===== config.mk =====
export PLATFORM = asap7
export DESIGN_NAME = evm_result_display
export DESIGN_NICKNAME = d
export VERILOG_FILES = /design/src/rtl/evm_result_display.sv
export SDC_FILE = /design/constraint.sdc
export NUM_CORES = 1
export LEC_CHECK = 0
export ABC_AREA = 0
export BUFFER_PORTS_ARGS = -buffer_cell BUFx2_ASAP7_75t_R
export CORE_MARGIN = 0.75
export CORE_UTILIZATION = 45
export CORNER = BC
export CTS_CLUSTER_DIAMETER = 15
export DETAILED_ROUTE_END_ITERATION = 8
export GPL_ROUTABILITY_DRIVEN = 0
export GPL_TIMING_DRIVEN = 0
export PLACE_DENSITY = 0.73
export SYNTH_ARGS = -nofsm -noshare
export SYNTH_HDL_FRONTEND = slang
export SYNTH_SLANG_ARGS = --single-unit

===== constraint.sdc =====
# times in ps, capacitances in fF
create_clock -name clk -period 370 [get_ports clk]
set_input_delay 74 -clock clk [delete_from_list [all_inputs] [get_ports clk]]
set_output_delay 74 -clock clk [all_outputs]
set_load 1 [all_outputs]

===== src/rtl/evm_result_display.sv =====
// ---------------------------------------------------------------------------
// evm_result_display
//
// Purpose:
//   Result viewer for the voting machine. The operator steps through the
//   twelve tally counters with next/prev buttons. The selected tally is
//   converted to packed BCD by a bit-serial double-dabble engine and
//   published as a parallel word. The same word is also scanned onto a
//   multiplexed 7-segment display.
//
// Ports:
//   clk, rst_n            clock, asynchronous active-low reset
//   show_next, show_prev  conditioned button levels; rising edge steps index
//   counter_*             twelve CNT_W-bit tally inputs (index map below)
//   sel_idx               currently selected tally index (0..11)
//   bcd_out, bcd_idx      latest BCD result (digit 0 in [3:0]) and its index
//   bcd_valid             one-cycle pulse when bcd_out/bcd_idx update
//   busy                  conversion in progress (LOAD/SHIFT)
//   an, seg               one-hot digit enable and gfedcba segments, active high
//
// Index map: 0 A, 1 B, 2 total, 3 DC_A, 4 DC_B, 5 DC_total,
//            6 MD_A, 7 MD_B, 8 MD_total, 9 VA_A, 10 VA_B, 11 VA_total
//
// Build option:
//   LEADING_ZERO_BLANK_EN  when defined, digits above the most significant
//                          nonzero digit are blanked (digit 0 never blanks).
// ---------------------------------------------------------------------------
module evm_result_display #(
    parameter int CNT_W       = 29,
    parameter int DIGITS      = 9,
    parameter int REFRESH_CYC = 1024,
    parameter int SCAN_DIV    = 16
) (
    input  logic                clk,
    input  logic                rst_n,
    input  logic                show_next,
    input  logic                show_prev,
    input  logic [CNT_W-1:0]    counter_A,
    input  logic [CNT_W-1:0]    counter_B,
    input  logic [CNT_W-1:0]    counter_total,
    input  logic [CNT_W-1:0]    counter_DC_A,
    input  logic [CNT_W-1:0]    counter_DC_B,
    input  logic [CNT_W-1:0]    counter_DC_total,
    input  logic [CNT_W-1:0]    counter_MD_A,
    input  logic [CNT_W-1:0]    counter_MD_B,
    input  logic [CNT_W-1:0]    counter_MD_total,
    input  logic [CNT_W-1:0]    counter_VA_A,
    input  logic [CNT_W-1:0]    counter_VA_B,
    input  logic [CNT_W-1:0]    counter_VA_total,
    output logic [3:0]          sel_idx,
    output logic [4*DIGITS-1:0] bcd_out,
    output logic [3:0]          bcd_idx,
    output logic                bcd_valid,
    output logic                busy,
    output logic [DIGITS-1:0]   an,
    output logic [6:0]          seg
);

    localparam int BCD_W  = 4 * DIGITS;
    localparam int BIT_W  = $clog2(CNT_W);
    localparam int REF_W  = $clog2(REFRESH_CYC);
    localparam int SCAN_W = $clog2(SCAN_DIV);
    localparam int POS_W  = $clog2(DIGITS);
    localparam logic [3:0] LAST_IDX = 4'd11;

    typedef enum logic [1:0] {IDLE, LOAD, SHIFT, DONE} state_t;

    state_t             state_q, state_d;
    logic               nextSync_q, nextDly_q, prevSync_q, prevDly_q;
    logic [3:0]         selIdx_q, selIdx_d;
    logic               pending_q, pending_d;
    logic [REF_W-1:0]   refCnt_q;
    logic [CNT_W-1:0]   binShift_q;
    logic [BCD_W-1:0]   acc_q;
    logic [3:0]         convIdx_q;
    logic [BIT_W-1:0]   bitCnt_q;
    logic [BCD_W-1:0]   bcdOut_q;
    logic [3:0]         bcdIdx_q;
    logic               dispEn_q;
    logic [SCAN_W-1:0]  scanDiv_q;
    logic [POS_W-1:0]   scanPos_q;

    logic               stepNext, stepPrev, refTick, lastShift, blankDigit;
    logic [CNT_W-1:0]   selTally;
    logic [BCD_W-1:0]   adjAcc, accShifted;
    logic [3:0]         curDigit;

    // Button levels are registered twice; a rising edge is a 1 in the first
    // stage with a 0 behind it. Simultaneous next+prev edges cancel out.
    always_ff @(posedge clk or negedge rst_n) begin
        if (!rst_n) begin
            nextSync_q <= 1'b0;
            nextDly_q  <= 1'b0;
            prevSync_q <= 1'b0;
            prevDly_q  <= 1'b0;
        end else begin
            nextSync_q <= show_next;
            nextDly_q  <= nextSync_q;
            prevSync_q <= show_prev;
            prevDly_q  <= prevSync_q;
        end
    end

    assign stepNext = (nextSync_q & ~nextDly_q) & ~(prevSync_q & ~prevDly_q);
    assign stepPrev = (prevSync_q & ~prevDly_q) & ~(nextSync_q & ~nextDly_q);

    // Selected index walks 0..11 with wrap in both directions.
    always_comb begin
        selIdx_d = selIdx_q;
        if (stepNext) begin
            selIdx_d = (selIdx_q == LAST_IDX) ? 4'd0 : selIdx_q + 4'd1;
        end else if (stepPrev) begin
            selIdx_d = (selIdx_q == 4'd0) ? LAST_IDX : selIdx_q - 4'd1;
        end
    end

    // Free-running refresh counter; its terminal count requests a reconversion.
    assign refTick = (refCnt_q == REF_W'(REFRESH_CYC - 1));

    // Single-entry request flag. A new request in the same cycle that IDLE
    // consumes the old one wins, so no request is ever dropped.
    always_comb begin
        pending_d = pending_q;
        if (state_q == IDLE && pending_q) begin
            pending_d = 1'b0;
        end
        if (stepNext || stepPrev || refTick) begin
            pending_d = 1'b1;
        end
    end

    // Index, request flag and refresh counter state.
    always_ff @(posedge clk or negedge rst_n) begin
        if (!rst_n) begin
            selIdx_q  <= 4'd0;
            pending_q <= 1'b1;
            refCnt_q  <= '0;
        end else begin
            selIdx_q  <= selIdx_d;
            pending_q <= pending_d;
            refCnt_q  <= refTick ? '0 : refCnt_q + REF_W'(1);
        end
    end

    // Tally multiplexer, sampled only while in LOAD.
    always_comb begin
        selTally = '0;
        case (selIdx_q)
            4'd0:    selTally = counter_A;
            4'd1:    selTally = counter_B;
            4'd2:    selTally = counter_total;
            4'd3:    selTally = counter_DC_A;
            4'd4:    selTally = counter_DC_B;
            4'd5:    selTally = counter_DC_total;
            4'd6:    selTally = counter_MD_A;
            4'd7:    selTally = counter_MD_B;
            4'd8:    selTally = counter_MD_total;
            4'd9:    selTally = counter_VA_A;
            4'd10:   selTally = counter_VA_B;
            4'd11:   selTally = counter_VA_total;
            default: selTally = '0;
        endcase
    end

    // Double-dabble step: add 3 to every digit >= 5, then shift the binary
    // MSB into the bottom of the BCD accumulator.
    always_comb begin
        adjAcc = acc_q;
        for (int d = 0; d < DIGITS; d++) begin
            if (acc_q[4*d +: 4] >= 4'd5) begin
                adjAcc[4*d +: 4] = acc_q[4*d +: 4] + 4'd3;
            end
        end
        accShifted = {adjAcc[BCD_W-2:0], binShift_q[CNT_W-1]};
    end

    assign lastShift = (bitCnt_q == BIT_W'(CNT_W - 1));

    // Conversion FSM state register.
    always_ff @(posedge clk or negedge rst_n) begin
        if (!rst_n) begin
            state_q <= IDLE;
        end else begin
            state_q <= state_d;
        end
    end

    // Conversion FSM next-state and status outputs.
    always_comb begin
        state_d   = state_q;
        busy      = 1'b0;
        bcd_valid = 1'b0;
        case (state_q)
            IDLE: begin
                if (pending_q) begin
                    state_d = LOAD;
                end
            end
            LOAD: begin
                busy    = 1'b1;
                state_d = SHIFT;
            end
            SHIFT: begin
                busy = 1'b1;
                if (lastShift) begin
                    state_d = DONE;
                end
            end
            DONE: begin
                bcd_valid = 1'b1;
                state_d   = IDLE;
            end
            default: state_d = IDLE;
        endcase
    end

    // Conversion datapath. The result registers load on the final shift so
    // that bcd_out is already current during the DONE (bcd_valid) cycle.
    always_ff @(posedge clk or negedge rst_n) begin
        if (!rst_n) begin
            binShift_q <= '0;
            acc_q      <= '0;
            convIdx_q  <= 4'd0;
            bitCnt_q   <= '0;
            bcdOut_q   <= '0;
            bcdIdx_q   <= 4'd0;
        end else begin
            case (state_q)
                LOAD: begin
                    binShift_q <= selTally;
                    acc_q      <= '0;
                    convIdx_q  <= selIdx_q;
                    bitCnt_q   <= '0;
                end
                SHIFT: begin
                    acc_q      <= accShifted;
                    binShift_q <= {binShift_q[CNT_W-2:0], 1'b0};
                    bitCnt_q   <= bitCnt_q + BIT_W'(1);
                    if (lastShift) begin
                        bcdOut_q <= accShifted;
                        bcdIdx_q <= convIdx_q;
                    end
                end
                default: ;
            endcase
        end
    end

    // Display scan: stays dark until the first result exists, then rotates
    // through the digits without ever restarting on a new result.
    always_ff @(posedge clk or negedge rst_n) begin
        if (!rst_n) begin
            dispEn_q  <= 1'b0;
            scanDiv_q <= '0;
            scanPos_q <= '0;
        end else begin
            if (state_q == DONE) begin
                dispEn_q <= 1'b1;
            end
            if (dispEn_q) begin
                if (scanDiv_q == SCAN_W'(SCAN_DIV - 1)) begin
                    scanDiv_q <= '0;
                    scanPos_q <= (scanPos_q == POS_W'(DIGITS - 1)) ? '0
                                                                   : scanPos_q + POS_W'(1);
                end else begin
                    scanDiv_q <= scanDiv_q + SCAN_W'(1);
                end
            end
        end
    end

    // Digit currently being shown.
    always_comb begin
        curDigit = 4'd0;
        for (int d = 0; d < DIGITS; d++) begin
            if (scanPos_q == POS_W'(d)) begin
                curDigit = bcdOut_q[4*d +: 4];
            end
        end
    end

`ifdef LEADING_ZERO_BLANK_EN
    logic [POS_W-1:0] msdPos;

    // Highest nonzero digit position; zero when the whole value is zero so
    // digit 0 always stays visible.
    always_comb begin
        msdPos = '0;
        for (int d = 1; d < DIGITS; d++) begin
            if (bcdOut_q[4*d +: 4] != 4'd0) begin
                msdPos = POS_W'(d);
            end
        end
    end

    assign blankDigit = (scanPos_q > msdPos);
`else
    assign blankDigit = 1'b0;
`endif

    function automatic logic [6:0] hexToSeg(input logic [3:0] v);
        case (v)
            4'h0: return 7'h3F;
            4'h1: return 7'h06;
            4'h2: return 7'h5B;
            4'h3: return 7'h4F;
            4'h4: return 7'h66;
            4'h5: return 7'h6D;
            4'h6: return 7'h7D;
            4'h7: return 7'h07;
            4'h8: return 7'h7F;
            4'h9: return 7'h6F;
            4'hA: return 7'h77;
            4'hB: return 7'h7C;
            4'hC: return 7'h39;
            4'hD: return 7'h5E;
            4'hE: return 7'h79;
            default: return 7'h71;
        endcase
    endfunction

    assign an      = dispEn_q ? (DIGITS'(1) << scanPos_q) : '0;
    assign seg     = (dispEn_q && !blankDigit) ? hexToSeg(curDigit) : 7'h00;
    assign sel_idx = selIdx_q;
    assign bcd_out = bcdOut_q;
    assign bcd_idx = bcdIdx_q;

endmodule


==> out/metrics.yaml, run 1 <==
run_status:
  status: "finished, violations left"
  violations: "setup timing"
timing:
  worst_pin_slew_ps: 100
  max_freq_ghz: 2.67
  finalCriticalPeriod_ps: 375
  report.final.hold_viol_count: 0
  setup_viol: 4
  final_max_slew_viol_count: 0
  finalWorstSetupSlack_ps: -4.98
  rsz0062_at_grt: "true"
  period_share: 1.01
  relSlewSlack: 0.687
  skew_ps: 4.41
critical_path:
  crit_required_ps: 296
  timing.rr.start: "sel_idx[2]"
  crit_path_top_delay_cell: "DFFASRHQNx1"
  end_kind: "output pin"
  timing.critical_path.mode_cell: "BUFx6f"
  path_class: "reg -> out"
  r2r_setup_slack_ps: 105
  start_kind: "flop"
  path_cells: "BUFx6f, BUFx6f, NOR2x1, AO21x1, AO32x1, OR3x2, NAND2x2, OR2x2, AND4x2, BUFx3"
  crit_arrival_ps: 301
  r2r_cells: 7
  r2r-end: "binShift_q[19]"
  cpPeakStageDelay_ps: 43
  crit_path_max_fanout: 10
power_and_ir_drop:
  p_comb_frac: 0.682
  p_leak_nw: 116
  clkPwrFrac: 0.130
  peakVddDrop_mv: 7.31
  seq_power_share: 0.188
  switchingPower_mw: 2.07
  swShare: 0.465
  intPower_mw: 2.38
  p_per_area_mw_per_mm2: 21200
hold_path:
  hp-class: "in -> reg"
  min_to: "nextSync_q"
  min-delay-start: "show_next"
  hold_depth: 1
final_layout:
  layout-drive-gt1-share: 0.432
  final_cell_mix: "498 x BUFx2, 173 x AO21x1, 144 x DFFASRHQNx1, 144 x TIEHIx1, 115 x INVx1"
  fill_cells: 1982
  antenna_cells: 0
  stdcell_count: 1987
  multiInputGateArea_um2: 93.9
  mostFrequentLayoutCell: "BUFx2"
  seqCellArea_um2: 54.6
  nets: 2188
  area_growth_syn_to_layout_pct: 30.2
  utilization: 0.595
synth:
  ys_seq_area_frac: 0.339
  postSynthAreaPerCell_um2: 0.129
  synth_top_area_share: 0.339
  synthFlopType: "DFFASRHQNx1"
  syn_inst: 1251
  yosys_warnings: 1
  synth_area_um2: 161
  synth.largest_area_cell: "DFFASRHQNx1"
  ys_seq_elements: 144
  synth_area_leaders: "DFFASRHQNx1 34%, AO21x1 9.4%, AO32x1 6.3%"
  async_flop_share: 1.00
  synth_cell_type_count: 41
global_route:
  grt_pass1_wl_mm: 8.98
  grt_pass1_vias: 15100
  grt_max_degree: 63
  grt_usage: 0.181
  overflow: 0
run:
  max_cap_violations: 0
cts:
  clock-sinks: 144
  cts-htree-levels: 4
  clock_latency_ps: 63
  clk_path_buf_depth: 2
  cts_buffers: 17
  clkTransAtPathRegs_ps: 15
  cts_tree: "built"
  cts_root_buf: "BUFx4"
routing:
  detail_route.wl_per_cell_um: 3.21
  postRouteAntennaNets: 0
  vias: 17000
  drtIter0Drc: 496
  drtPass1Iterations: 4
  drc_errors: 0
  drt-total-wl_mm: 6.38
  via_per_inst: 8.54
floorplan:
  die_x_um: 20.4
  start_util: 0.457
  die_y_um: 20.4
  std_cell_rows: 69
  dieArea_um2: 417
  io_pins: 414
  coreArea_um2: 352
placement:
  placed_cells: 1947
  portBuffers: 413
  dp_hpwl_mm: 5.12
  preCtsSetupSlack_ps: 49.1
==> Yosys cell counts (13+ instances only) <==
| library cell | instances |
|---|---|
| AND3x1 | 48 |
| INVx1 | 117 |
| BUFx2 | 88 |
| AO22x1 | 61 |
| XNOR2x2 | 15 |
| AO32x1 | 87 |
| AO21x1 | 173 |
| AND2x2 | 107 |
| OAI22x1 | 13 |
| OA211x2 | 25 |
| NAND2x1 | 56 |
| AOI21x1 | 22 |
| OAI21x1 | 24 |
| OA21x2 | 36 |
| NOR2x1 | 42 |
| AO221x1 | 37 |
| OR3x1 | 55 |
| AO222x2 | 20 |
| DFFASRHQNx1 | 144 |
==> power groups by stage <==
stage | Clock (mW) | Combinational (mW) | Sequential (mW)
after floorplan | 0 | 2.30 | 0.826
after global placement | 0 | 2.87 | 0.845
after detailed placement | 0 | 2.89 | 0.846
after CTS | 0.581 | 2.95 | 0.834
after global routing | 0.600 | 3.09 | 0.845
final | 0.579 | 3.04 | 0.836
==> through the flow <==
step	hold WS [ps]	setup TNS (ps)	cell area [um2]	power (mW)
after global placement	35.2	0	201	3.72
after detailed placement	36.1	0	202	3.74
final	8.15	-12.2	210	4.45
after global routing	4.83	-52.1	210	4.53
after CTS	7.29	-0.993	209	4.36
after floorplan	34.2	0	167	3.13
==> worst max-delay path by stage <==
stage	start	end	slack, ps	cells after the start
after floorplan	scanPos_q[0]	seg[5]	77	8
after CTS	scanPos_q[0]	seg[0]	-1	10
after detailed placement	scanPos_q[0]	seg[0]	49	9
final	scanPos_q[0]	seg[0]	-5	10
after global placement	rst_n	pending_q	38	1
after global routing	scanPos_q[0]	seg[0]	-11	10
==> layout make-up <==
cell class,count,area share
sequential,144,0.260
buffer,100,0.0375
timing repair buffer,423,0.150
multi-input combinational,886,0.448
tie,144,0.0300
clock inverter,14,0.0121
inverter,120,0.0254
tap,138,0.0192
clock buffer,18,0.0169
==> worst max-delay path: cells and delay by family, from the launching register on <==
kind,cells,cell delay (ps)
simple gates,5,97
buf+inv,3,47
compound gates,2,44
flops,1,43
==> sequential cells by signal, indices dropped and copies added, names as in the netlist, 2 cells and up <==
signal / flops
refCnt_q: 10
scanDiv_q: 4
sel_idx: 4
binShift_q: 29
bcd_idx: 4
bcd_out: 36
scanPos_q: 4
state_q: 2
acc_q: 36
convIdx_q: 4
bitCnt_q: 5
==> cell families (layout without fill, tap and decap cells) <==
| family | count (synthesis) | count (layout) | synth area share |
|---|---|---|---|
| fa+ha+maj | 1 | 1 | 0.000815 |
| simple gates | 347 | 347 | 0.193 |
| other cells | 1 | 144 | 0.000272 |
| compound gates | 514 | 514 | 0.363 |
| xor+xnor | 24 | 24 | 0.0240 |
| buf+inv | 220 | 675 | 0.0799 |
| flops | 144 | 144 | 0.339 |
==> timing repair <==
action / CTS / global route
setup endpoints to repair: 7 / 6
pin swaps: 6 / 0
hold buffers: 0 / 0
resized for setup: 13 / 2
setup buffers: 6 / 2
==> layer usage <==
metal	up-vias	routed length (um)	track usage
M1	5670	-	-
M2	8668	1850	0.388
M3	2176	2750	0.329
M4	425	1330	0.110
M5	27	397	0.0682
M6	0	49	0.00460
M7	-	0	0
No activity file was read; power rests on OpenSTA's default activity.
==> run 2: changes to the inputs <==
--- a/config.mk
+++ b/config.mk
@@ -8,13 +8,13 @@
 export ABC_AREA = 0
 export BUFFER_PORTS_ARGS = -buffer_cell BUFx2_ASAP7_75t_R
 export CORE_MARGIN = 0.75
-export CORE_UTILIZATION = 45
+export CORE_UTILIZATION = 53
 export CORNER = BC
 export CTS_CLUSTER_DIAMETER = 15
 export DETAILED_ROUTE_END_ITERATION = 8
 export GPL_ROUTABILITY_DRIVEN = 0
 export GPL_TIMING_DRIVEN = 0
-export PLACE_DENSITY = 0.73
+export PLACE_DENSITY = 0.83
 export SYNTH_ARGS = -nofsm -noshare
 export SYNTH_HDL_FRONTEND = slang
 export SYNTH_SLANG_ARGS = --single-unit
==> run 2 against run 1 <==
Die area decreased by 14%. Critical path type unchanged. The flow still finishes with violations (setup timing). Count of clock-buffer cells in the layout unchanged. Non-clock buffer count increased by 3. Final area increased by 0.12%. Sequential power increased by 0.5%. Critical path depth decreased by 2. Via count increased by 2.5%. Combinational power about the same. First-iteration DRC count increased by 16%. Register-to-register slack got worse by 2 ps.
==> out/metrics.yaml, run 2 (synthesis gave the netlist of run 1 again) <==
run_status:
  status: "finished, violations left"
  violations: "setup timing"
routing:
  via_per_inst: 8.78
  drtPass1Iterations: 6
  wl_m4_mm: 1.44
  vias: 17400
  drtIter0Drc: 576
  m3WireLength_mm: 2.76
  m2_length_mm: 1.65
  drt-total-wl_mm: 6.43
  drc_errors: 0
  top_layer: "M7"
  detail_route.wl_per_cell_um: 3.25
  postRouteAntennaNets: 0
timing:
  setup_viol: 4
  holdWs_ps: 7.45
  skew_ps: 6.95
  finalWorstSetupSlack_ps: -5.20
  report.final.hold_viol_count: 0
  period_share: 1.01
  rsz0062_at_grt: "true"
  max_freq_ghz: 2.67
  relSlewSlack: 0.564
  worst_pin_slew_ps: 140
  finalCriticalPeriod_ps: 375
  final_max_slew_viol_count: 0
power_and_ir_drop:
  p_comb_frac: 0.683
  peakVddDrop_mv: 7.60
  switchingPower_mw: 2.07
  p_per_area_mw_per_mm2: 21300
  seq_power_share: 0.188
  power_mw: 4.47
  swShare: 0.464
  clkPwrFrac: 0.129
  intPower_mw: 2.40
  p_leak_nw: 116
final_layout:
  nets: 2191
  area_growth_syn_to_layout_pct: 30.3
  mostFrequentLayoutCell: "BUFx2"
  layout-drive-gt1-share: 0.433
  antenna_cells: 0
  finalInstanceArea_um2: 210
  final_cell_mix: "495 x BUFx2, 173 x AO21x1, 144 x DFFASRHQNx1, 144 x TIEHIx1, 115 x INVx1"
floorplan:
  die_y_um: 18.9
  dieArea_um2: 358
  io_pins: 414
  die_x_um: 18.9
  std_cell_rows: 64
  start_util: 0.536
  coreArea_um2: 300
global_route:
  grt_usage: 0.209
  grt_pass1_vias: 15400
  grt_max_degree: 63
  grt_pass1_wl_mm: 9.07
  overflow: 0
hold_path:
  min-delay-start: "show_next"
  hp-class: "in -> reg"
  min_to: "nextSync_q"
  hold_depth: 1
critical_path:
  crit_path_max_fanout: 6
  r2r_setup_slack_ps: 103
  crit_required_ps: 296
  path_class: "reg -> out"
  start_kind: "flop"
  r2r_cells: 7
  r2r-end: "binShift_q[19]"
  timing.rr.start: "sel_idx[2]"
  end_kind: "output pin"
  crit_arrival_ps: 301
cts:
  clkTransAtPathRegs_ps: 14
  cts_buffers: 17
  cts-htree-levels: 4
  cts_root_buf: "BUFx4"
  clk_path_buf_depth: 2
  clock-sinks: 144
  cts_tree: "built"
  hold_buffers: 0
  clock_latency_ps: 66
placement:
  preCtsSetupSlack_ps: 49.2
  dp_hpwl_mm: 5.21
  portBuffers: 413
  dpl_cell_area_um2: 202
run:
  max_cap_violations: 0
-- run 2: changes by cell type in the layout (fill, tap and decap cells not counted), sizes merged --
| cell | before | now |
|---|---|---|
| BUF | 541 | 544 |
-- run 2: cell type report --
| class | instances | area [um2] |
|---|---|---|
| buffer | 100 | 7.99 |
| clock buffer | 18 | 3.54 |
| clock inverter | 14 | 2.51 |
| fill | 1607 | 90.5 |
| inverter | 120 | 5.32 |
| multi-input combinational | 886 | 93.9 |
| sequential | 144 | 54.6 |
| tap | 128 | 3.73 |
| tie | 144 | 6.30 |
| timing repair buffer | 426 | 32.0 |
-- run 2: worst max-delay path: stages, from the launching register on --
cell and delay, ps:
DFFASRHQNx1 59, AND2x4 23, AND3x4 23, AO32x1 27, OR3x2 35, NAND2x2 14, OR2x2 17, AND4x2 24
BUFx3 13
-- run 2: stage by stage --
step	TNS, ps	std cells	util
global route	-49.9	1980	0.699
global placement	0	1935	0.670
floorplan	0	1394	-
detailed placement	0	1937	0.672
finish	-12.7	1980	0.699
CTS	-2.29	1979	0.697
-- run 2: repair_timing --
action,CTS,global route
setup endpoints to repair,7,7
resized for setup,13,8
gates cloned,2,0
pin swaps,7,9
setup buffers,8,1
hold endpoints to repair,0,0
-- run 2: how the worst max path moves through the flow --
stage | from | to | slack, ps | cells after the start
floorplan | scanPos_q[0] | seg[5] | 77 | 8
detailed placement | scanPos_q[0] | seg[0] | 49 | 9
finish | scanPos_q[1] | seg[0] | -5 | 8
global route | scanPos_q[1] | seg[0] | -11 | 8
global placement | rst_n | pending_q | 46 | 1
CTS | scanPos_q[1] | seg[0] | -2 | 8
-- run 2: metal layers --
layer,GRT usage,vias to the layer above
M2,0.416,8702
M4,0.140,547
M5,0.0857,67
M1,-,5677
M6,0.00513,16
M3,0.385,2381
M7,0.0153,-
-- run 2: power by group through the flow --
stage               clock [mW]  combinational (mW)  sequential, mW
CTS                      0.577                2.94           0.836
global placement             0                2.84           0.845
detailed placement           0                2.87           0.848
global route             0.596                3.09           0.848
finish                   0.577                3.05           0.840
floorplan                    0                2.30           0.826
==> run 3: changes to the inputs <==
--- a/config.mk
+++ b/config.mk
@@ -5,7 +5,7 @@
 export SDC_FILE = /design/constraint.sdc
 export NUM_CORES = 1
 export LEC_CHECK = 0
-export ABC_AREA = 0
+export ABC_AREA = 1
 export BUFFER_PORTS_ARGS = -buffer_cell BUFx2_ASAP7_75t_R
 export CORE_MARGIN = 0.75
 export CORE_UTILIZATION = 53
==> run 3 against run 2 <==
The flow still finishes with violations (setup timing). Via count shrank 11%. Maximum frequency is essentially flat. Flip-flop and latch count is the same. Final area grew 0.63%. Combinational power shrank 29%. Synthesized cell count shrank 4.6%. Sequential share of layout area shrank 0.16 points. Critical path type unchanged.
==> out/metrics.yaml, run 3 <==
floorplan:
  dieArea_um2: 352
  start_util: 0.540
  die_x_um: 18.8
  die_y_um: 18.8
  coreArea_um2: 293
  io_pins: 414
  std_cell_rows: 63
timing:
  setup_viol: 7
  skew_ps: 5.56
  finalCriticalPeriod_ps: 375
  max_freq_ghz: 2.67
  finalWorstSetupSlack_ps: -4.92
  relSlewSlack: 0.642
  report.final.hold_viol_count: 0
  worst_pin_slew_ps: 115
  final_max_slew_viol_count: 0
  period_share: 1.01
  rsz0062_at_grt: "true"
critical_path:
  crit_arrival_ps: 301
  crit_path_max_fanout: 6
  r2r_setup_slack_ps: 117
  end_kind: "output pin"
  r2r-end: "binShift_q[24]"
  crit_required_ps: 296
  path_class: "reg -> out"
  start_kind: "flop"
  timing.rr.start: "sel_idx[2]"
  r2r_cells: 8
routing:
  drtPass1Iterations: 4
  drt-total-wl_mm: 5.74
  via_per_inst: 7.92
  detail_route.wl_per_cell_um: 2.95
  m3WireLength_mm: 2.60
  wl_m4_mm: 1.10
  drtIter0Drc: 339
  drc_errors: 0
  postRouteAntennaNets: 0
  vias: 15400
  m2_length_mm: 1.57
hold_path:
  min-delay-start: "show_next"
  min_to: "nextSync_q"
  hp-class: "in -> reg"
  hold_depth: 1
cts:
  cts-htree-levels: 4
  cts_buffers: 17
  cts_root_buf: "BUFx4"
  cts_tree: "built"
  clkTransAtPathRegs_ps: 16
  clock_latency_ps: 65
  clock-sinks: 144
  clk_path_buf_depth: 2
placement:
  dp_hpwl_mm: 4.61
  preCtsSetupSlack_ps: 44.5
  portBuffers: 413
  placed_cells: 1877
synth:
  yosys_warnings: 1
  synth_top_area_share: 0.345
  synth_most_common_cell: "DFFASRHQNx1"
  synth_cell_type_count: 43
  ys_seq_elements: 144
  syn_inst: 1193
  synth_area_leaders: "DFFASRHQNx1 35%, NOR2x1 7.0%, NAND2x1 5.8%"
  async_flop_share: 1.00
  synthFlopType: "DFFASRHQNx1"
  ys_seq_area_frac: 0.345
  synth_area_um2: 158
  postSynthAreaPerCell_um2: 0.133
  synth.largest_area_cell: "DFFASRHQNx1"
  yosys-top-cells-count: "144 x DFFASRHQNx1, 139 x INVx1, 127 x NOR2x1"
global_route:
  grt_max_degree: 60
  overflow: 0
  grt_pass1_vias: 14100
  grt_usage: 0.190
  grt_pass1_wl_mm: 7.97
power_and_ir_drop:
  seq_power_share: 0.210
  switchingPower_mw: 1.66
  p_comb_frac: 0.619
  swShare: 0.472
  intPower_mw: 1.86
  clkPwrFrac: 0.171
  p_leak_nw: 120
  p_per_area_mw_per_mm2: 16700
  peakVddDrop_mv: 7.13
run_status:
  violations: "setup timing"
  status: "finished, violations left"
final_layout:
  nets: 2159
  stdcell_count: 1946
  layout-drive-gt1-share: 0.392
  area_growth_syn_to_layout_pct: 33.6
  mostFrequentLayoutCell: "BUFx2"
  final_cell_mix: "473 x BUFx2, 144 x DFFASRHQNx1, 144 x TIEHIx1"
  antenna_cells: 0
run:
  max_cap_violations: 0
## run 3: cell types whose count changed after synthesis, moves of 23 or more
cell and change:
NOR2x1 +85, AO21x1 -75, AND2x2 -73, OR3x1 -51, AO32x1 -50, NAND2x1 +49
AND3x1 +41, OA21x2 -32, AO221x1 -30, AOI22x1 +30, BUFx2 -23, XOR2x2 +23
## run 3: per-stage QoR
step / hold slack [ps] / instance area (um2) / TNS, ps / util / total power, mW
floorplan: 32.8 / 164 / 0 / - / 2.36
CTS: 7.58 / 209 / 0 / 0.712 / 3.42
finish: 7.78 / 211 / -23.1 / 0.721 / 3.53
global placement: 33.6 / 198 / 0 / 0.676 / 2.76
detailed placement: 34.2 / 199 / 0 / 0.679 / 2.78
global route: 4.16 / 211 / -80.8 / 0.721 / 3.60
## run 3: cell families after synthesis
kind of cell           Yosys count  share of synthesized area
AND/OR/NAND/NOR                435                      0.268
buffers and inverters          219                     0.0772
AO/OA/AOI/OAI                  362                      0.277
flip-flops                     144                      0.345
XOR/XNOR                        32                     0.0324
other                            1                   0.000277
## run 3: power by group through the flow
stage	Clock, mW	Combinational, mW	Sequential, mW
floorplan	0	1.62	0.736
detailed placement	0	2.03	0.750
global route	0.623	2.23	0.745
CTS	0.601	2.08	0.737
finish	0.604	2.18	0.739
global placement	0	2.01	0.749
## run 3: what timing repair did
action | CTS | global route
setup endpoints to repair | 7 | 7
cloned | 1 | 1
hold buffers | 0 | 0
pin swaps | 11 | 37
setup buffers | 18 | 17
gates resized for setup | 6 | 20
## run 3: routing by layer
layer  part of all wire  up-vias  global-route usage
M7               0.0038        -             0.00652
M1                    -     5234                   -
M4                 0.19      389               0.108
M6              0.00017        4            0.000183
M2                 0.27     7898               0.381
M5                0.076        6              0.0898
M3                 0.45     1890               0.359
## run 3: how the worst max path moves through the flow
stage / from / endpoint / slack [ps]
2_1_floorplan: scanPos_q[1] / seg[3] / 72
3_3_place_gp: scanPos_q[1] / seg[3] / 45
3_5_place_dp: scanPos_q[1] / seg[3] / 44
4_1_cts: scanPos_q[0] / seg[3] / 0.5
5_1_grt: scanPos_q[3] / seg[3] / -14
6_report: scanPos_q[3] / seg[3] / -5
## run 3: final cells by class
cell class,count,area [um2]
Inverter,149,6.82
Sequential cell,144,54.6
Tie cell,144,6.30
Timing Repair Buffer,452,34.8
Fill cell,1524,81.8
Clock inverter,15,4.36
Clock buffer,17,3.37
Multi-Input combinational cell,829,91.9
Buffer,70,5.47
Tap cell,126,3.67
## run 3: critical path, stage by stage, from the launching register on
cell and delay, ps:
DFFASRHQNx1 44, BUFx6f 19, INVx6 9, NOR2x2 13, BUFx6f 17, NAND2x2 15, INVx1 8, AO21x1 18
NOR2x1 13, NAND2x2 13, AND2x4 16, OAI21x1 15, NOR2x2 11, NOR2x2 8, BUFx3 13
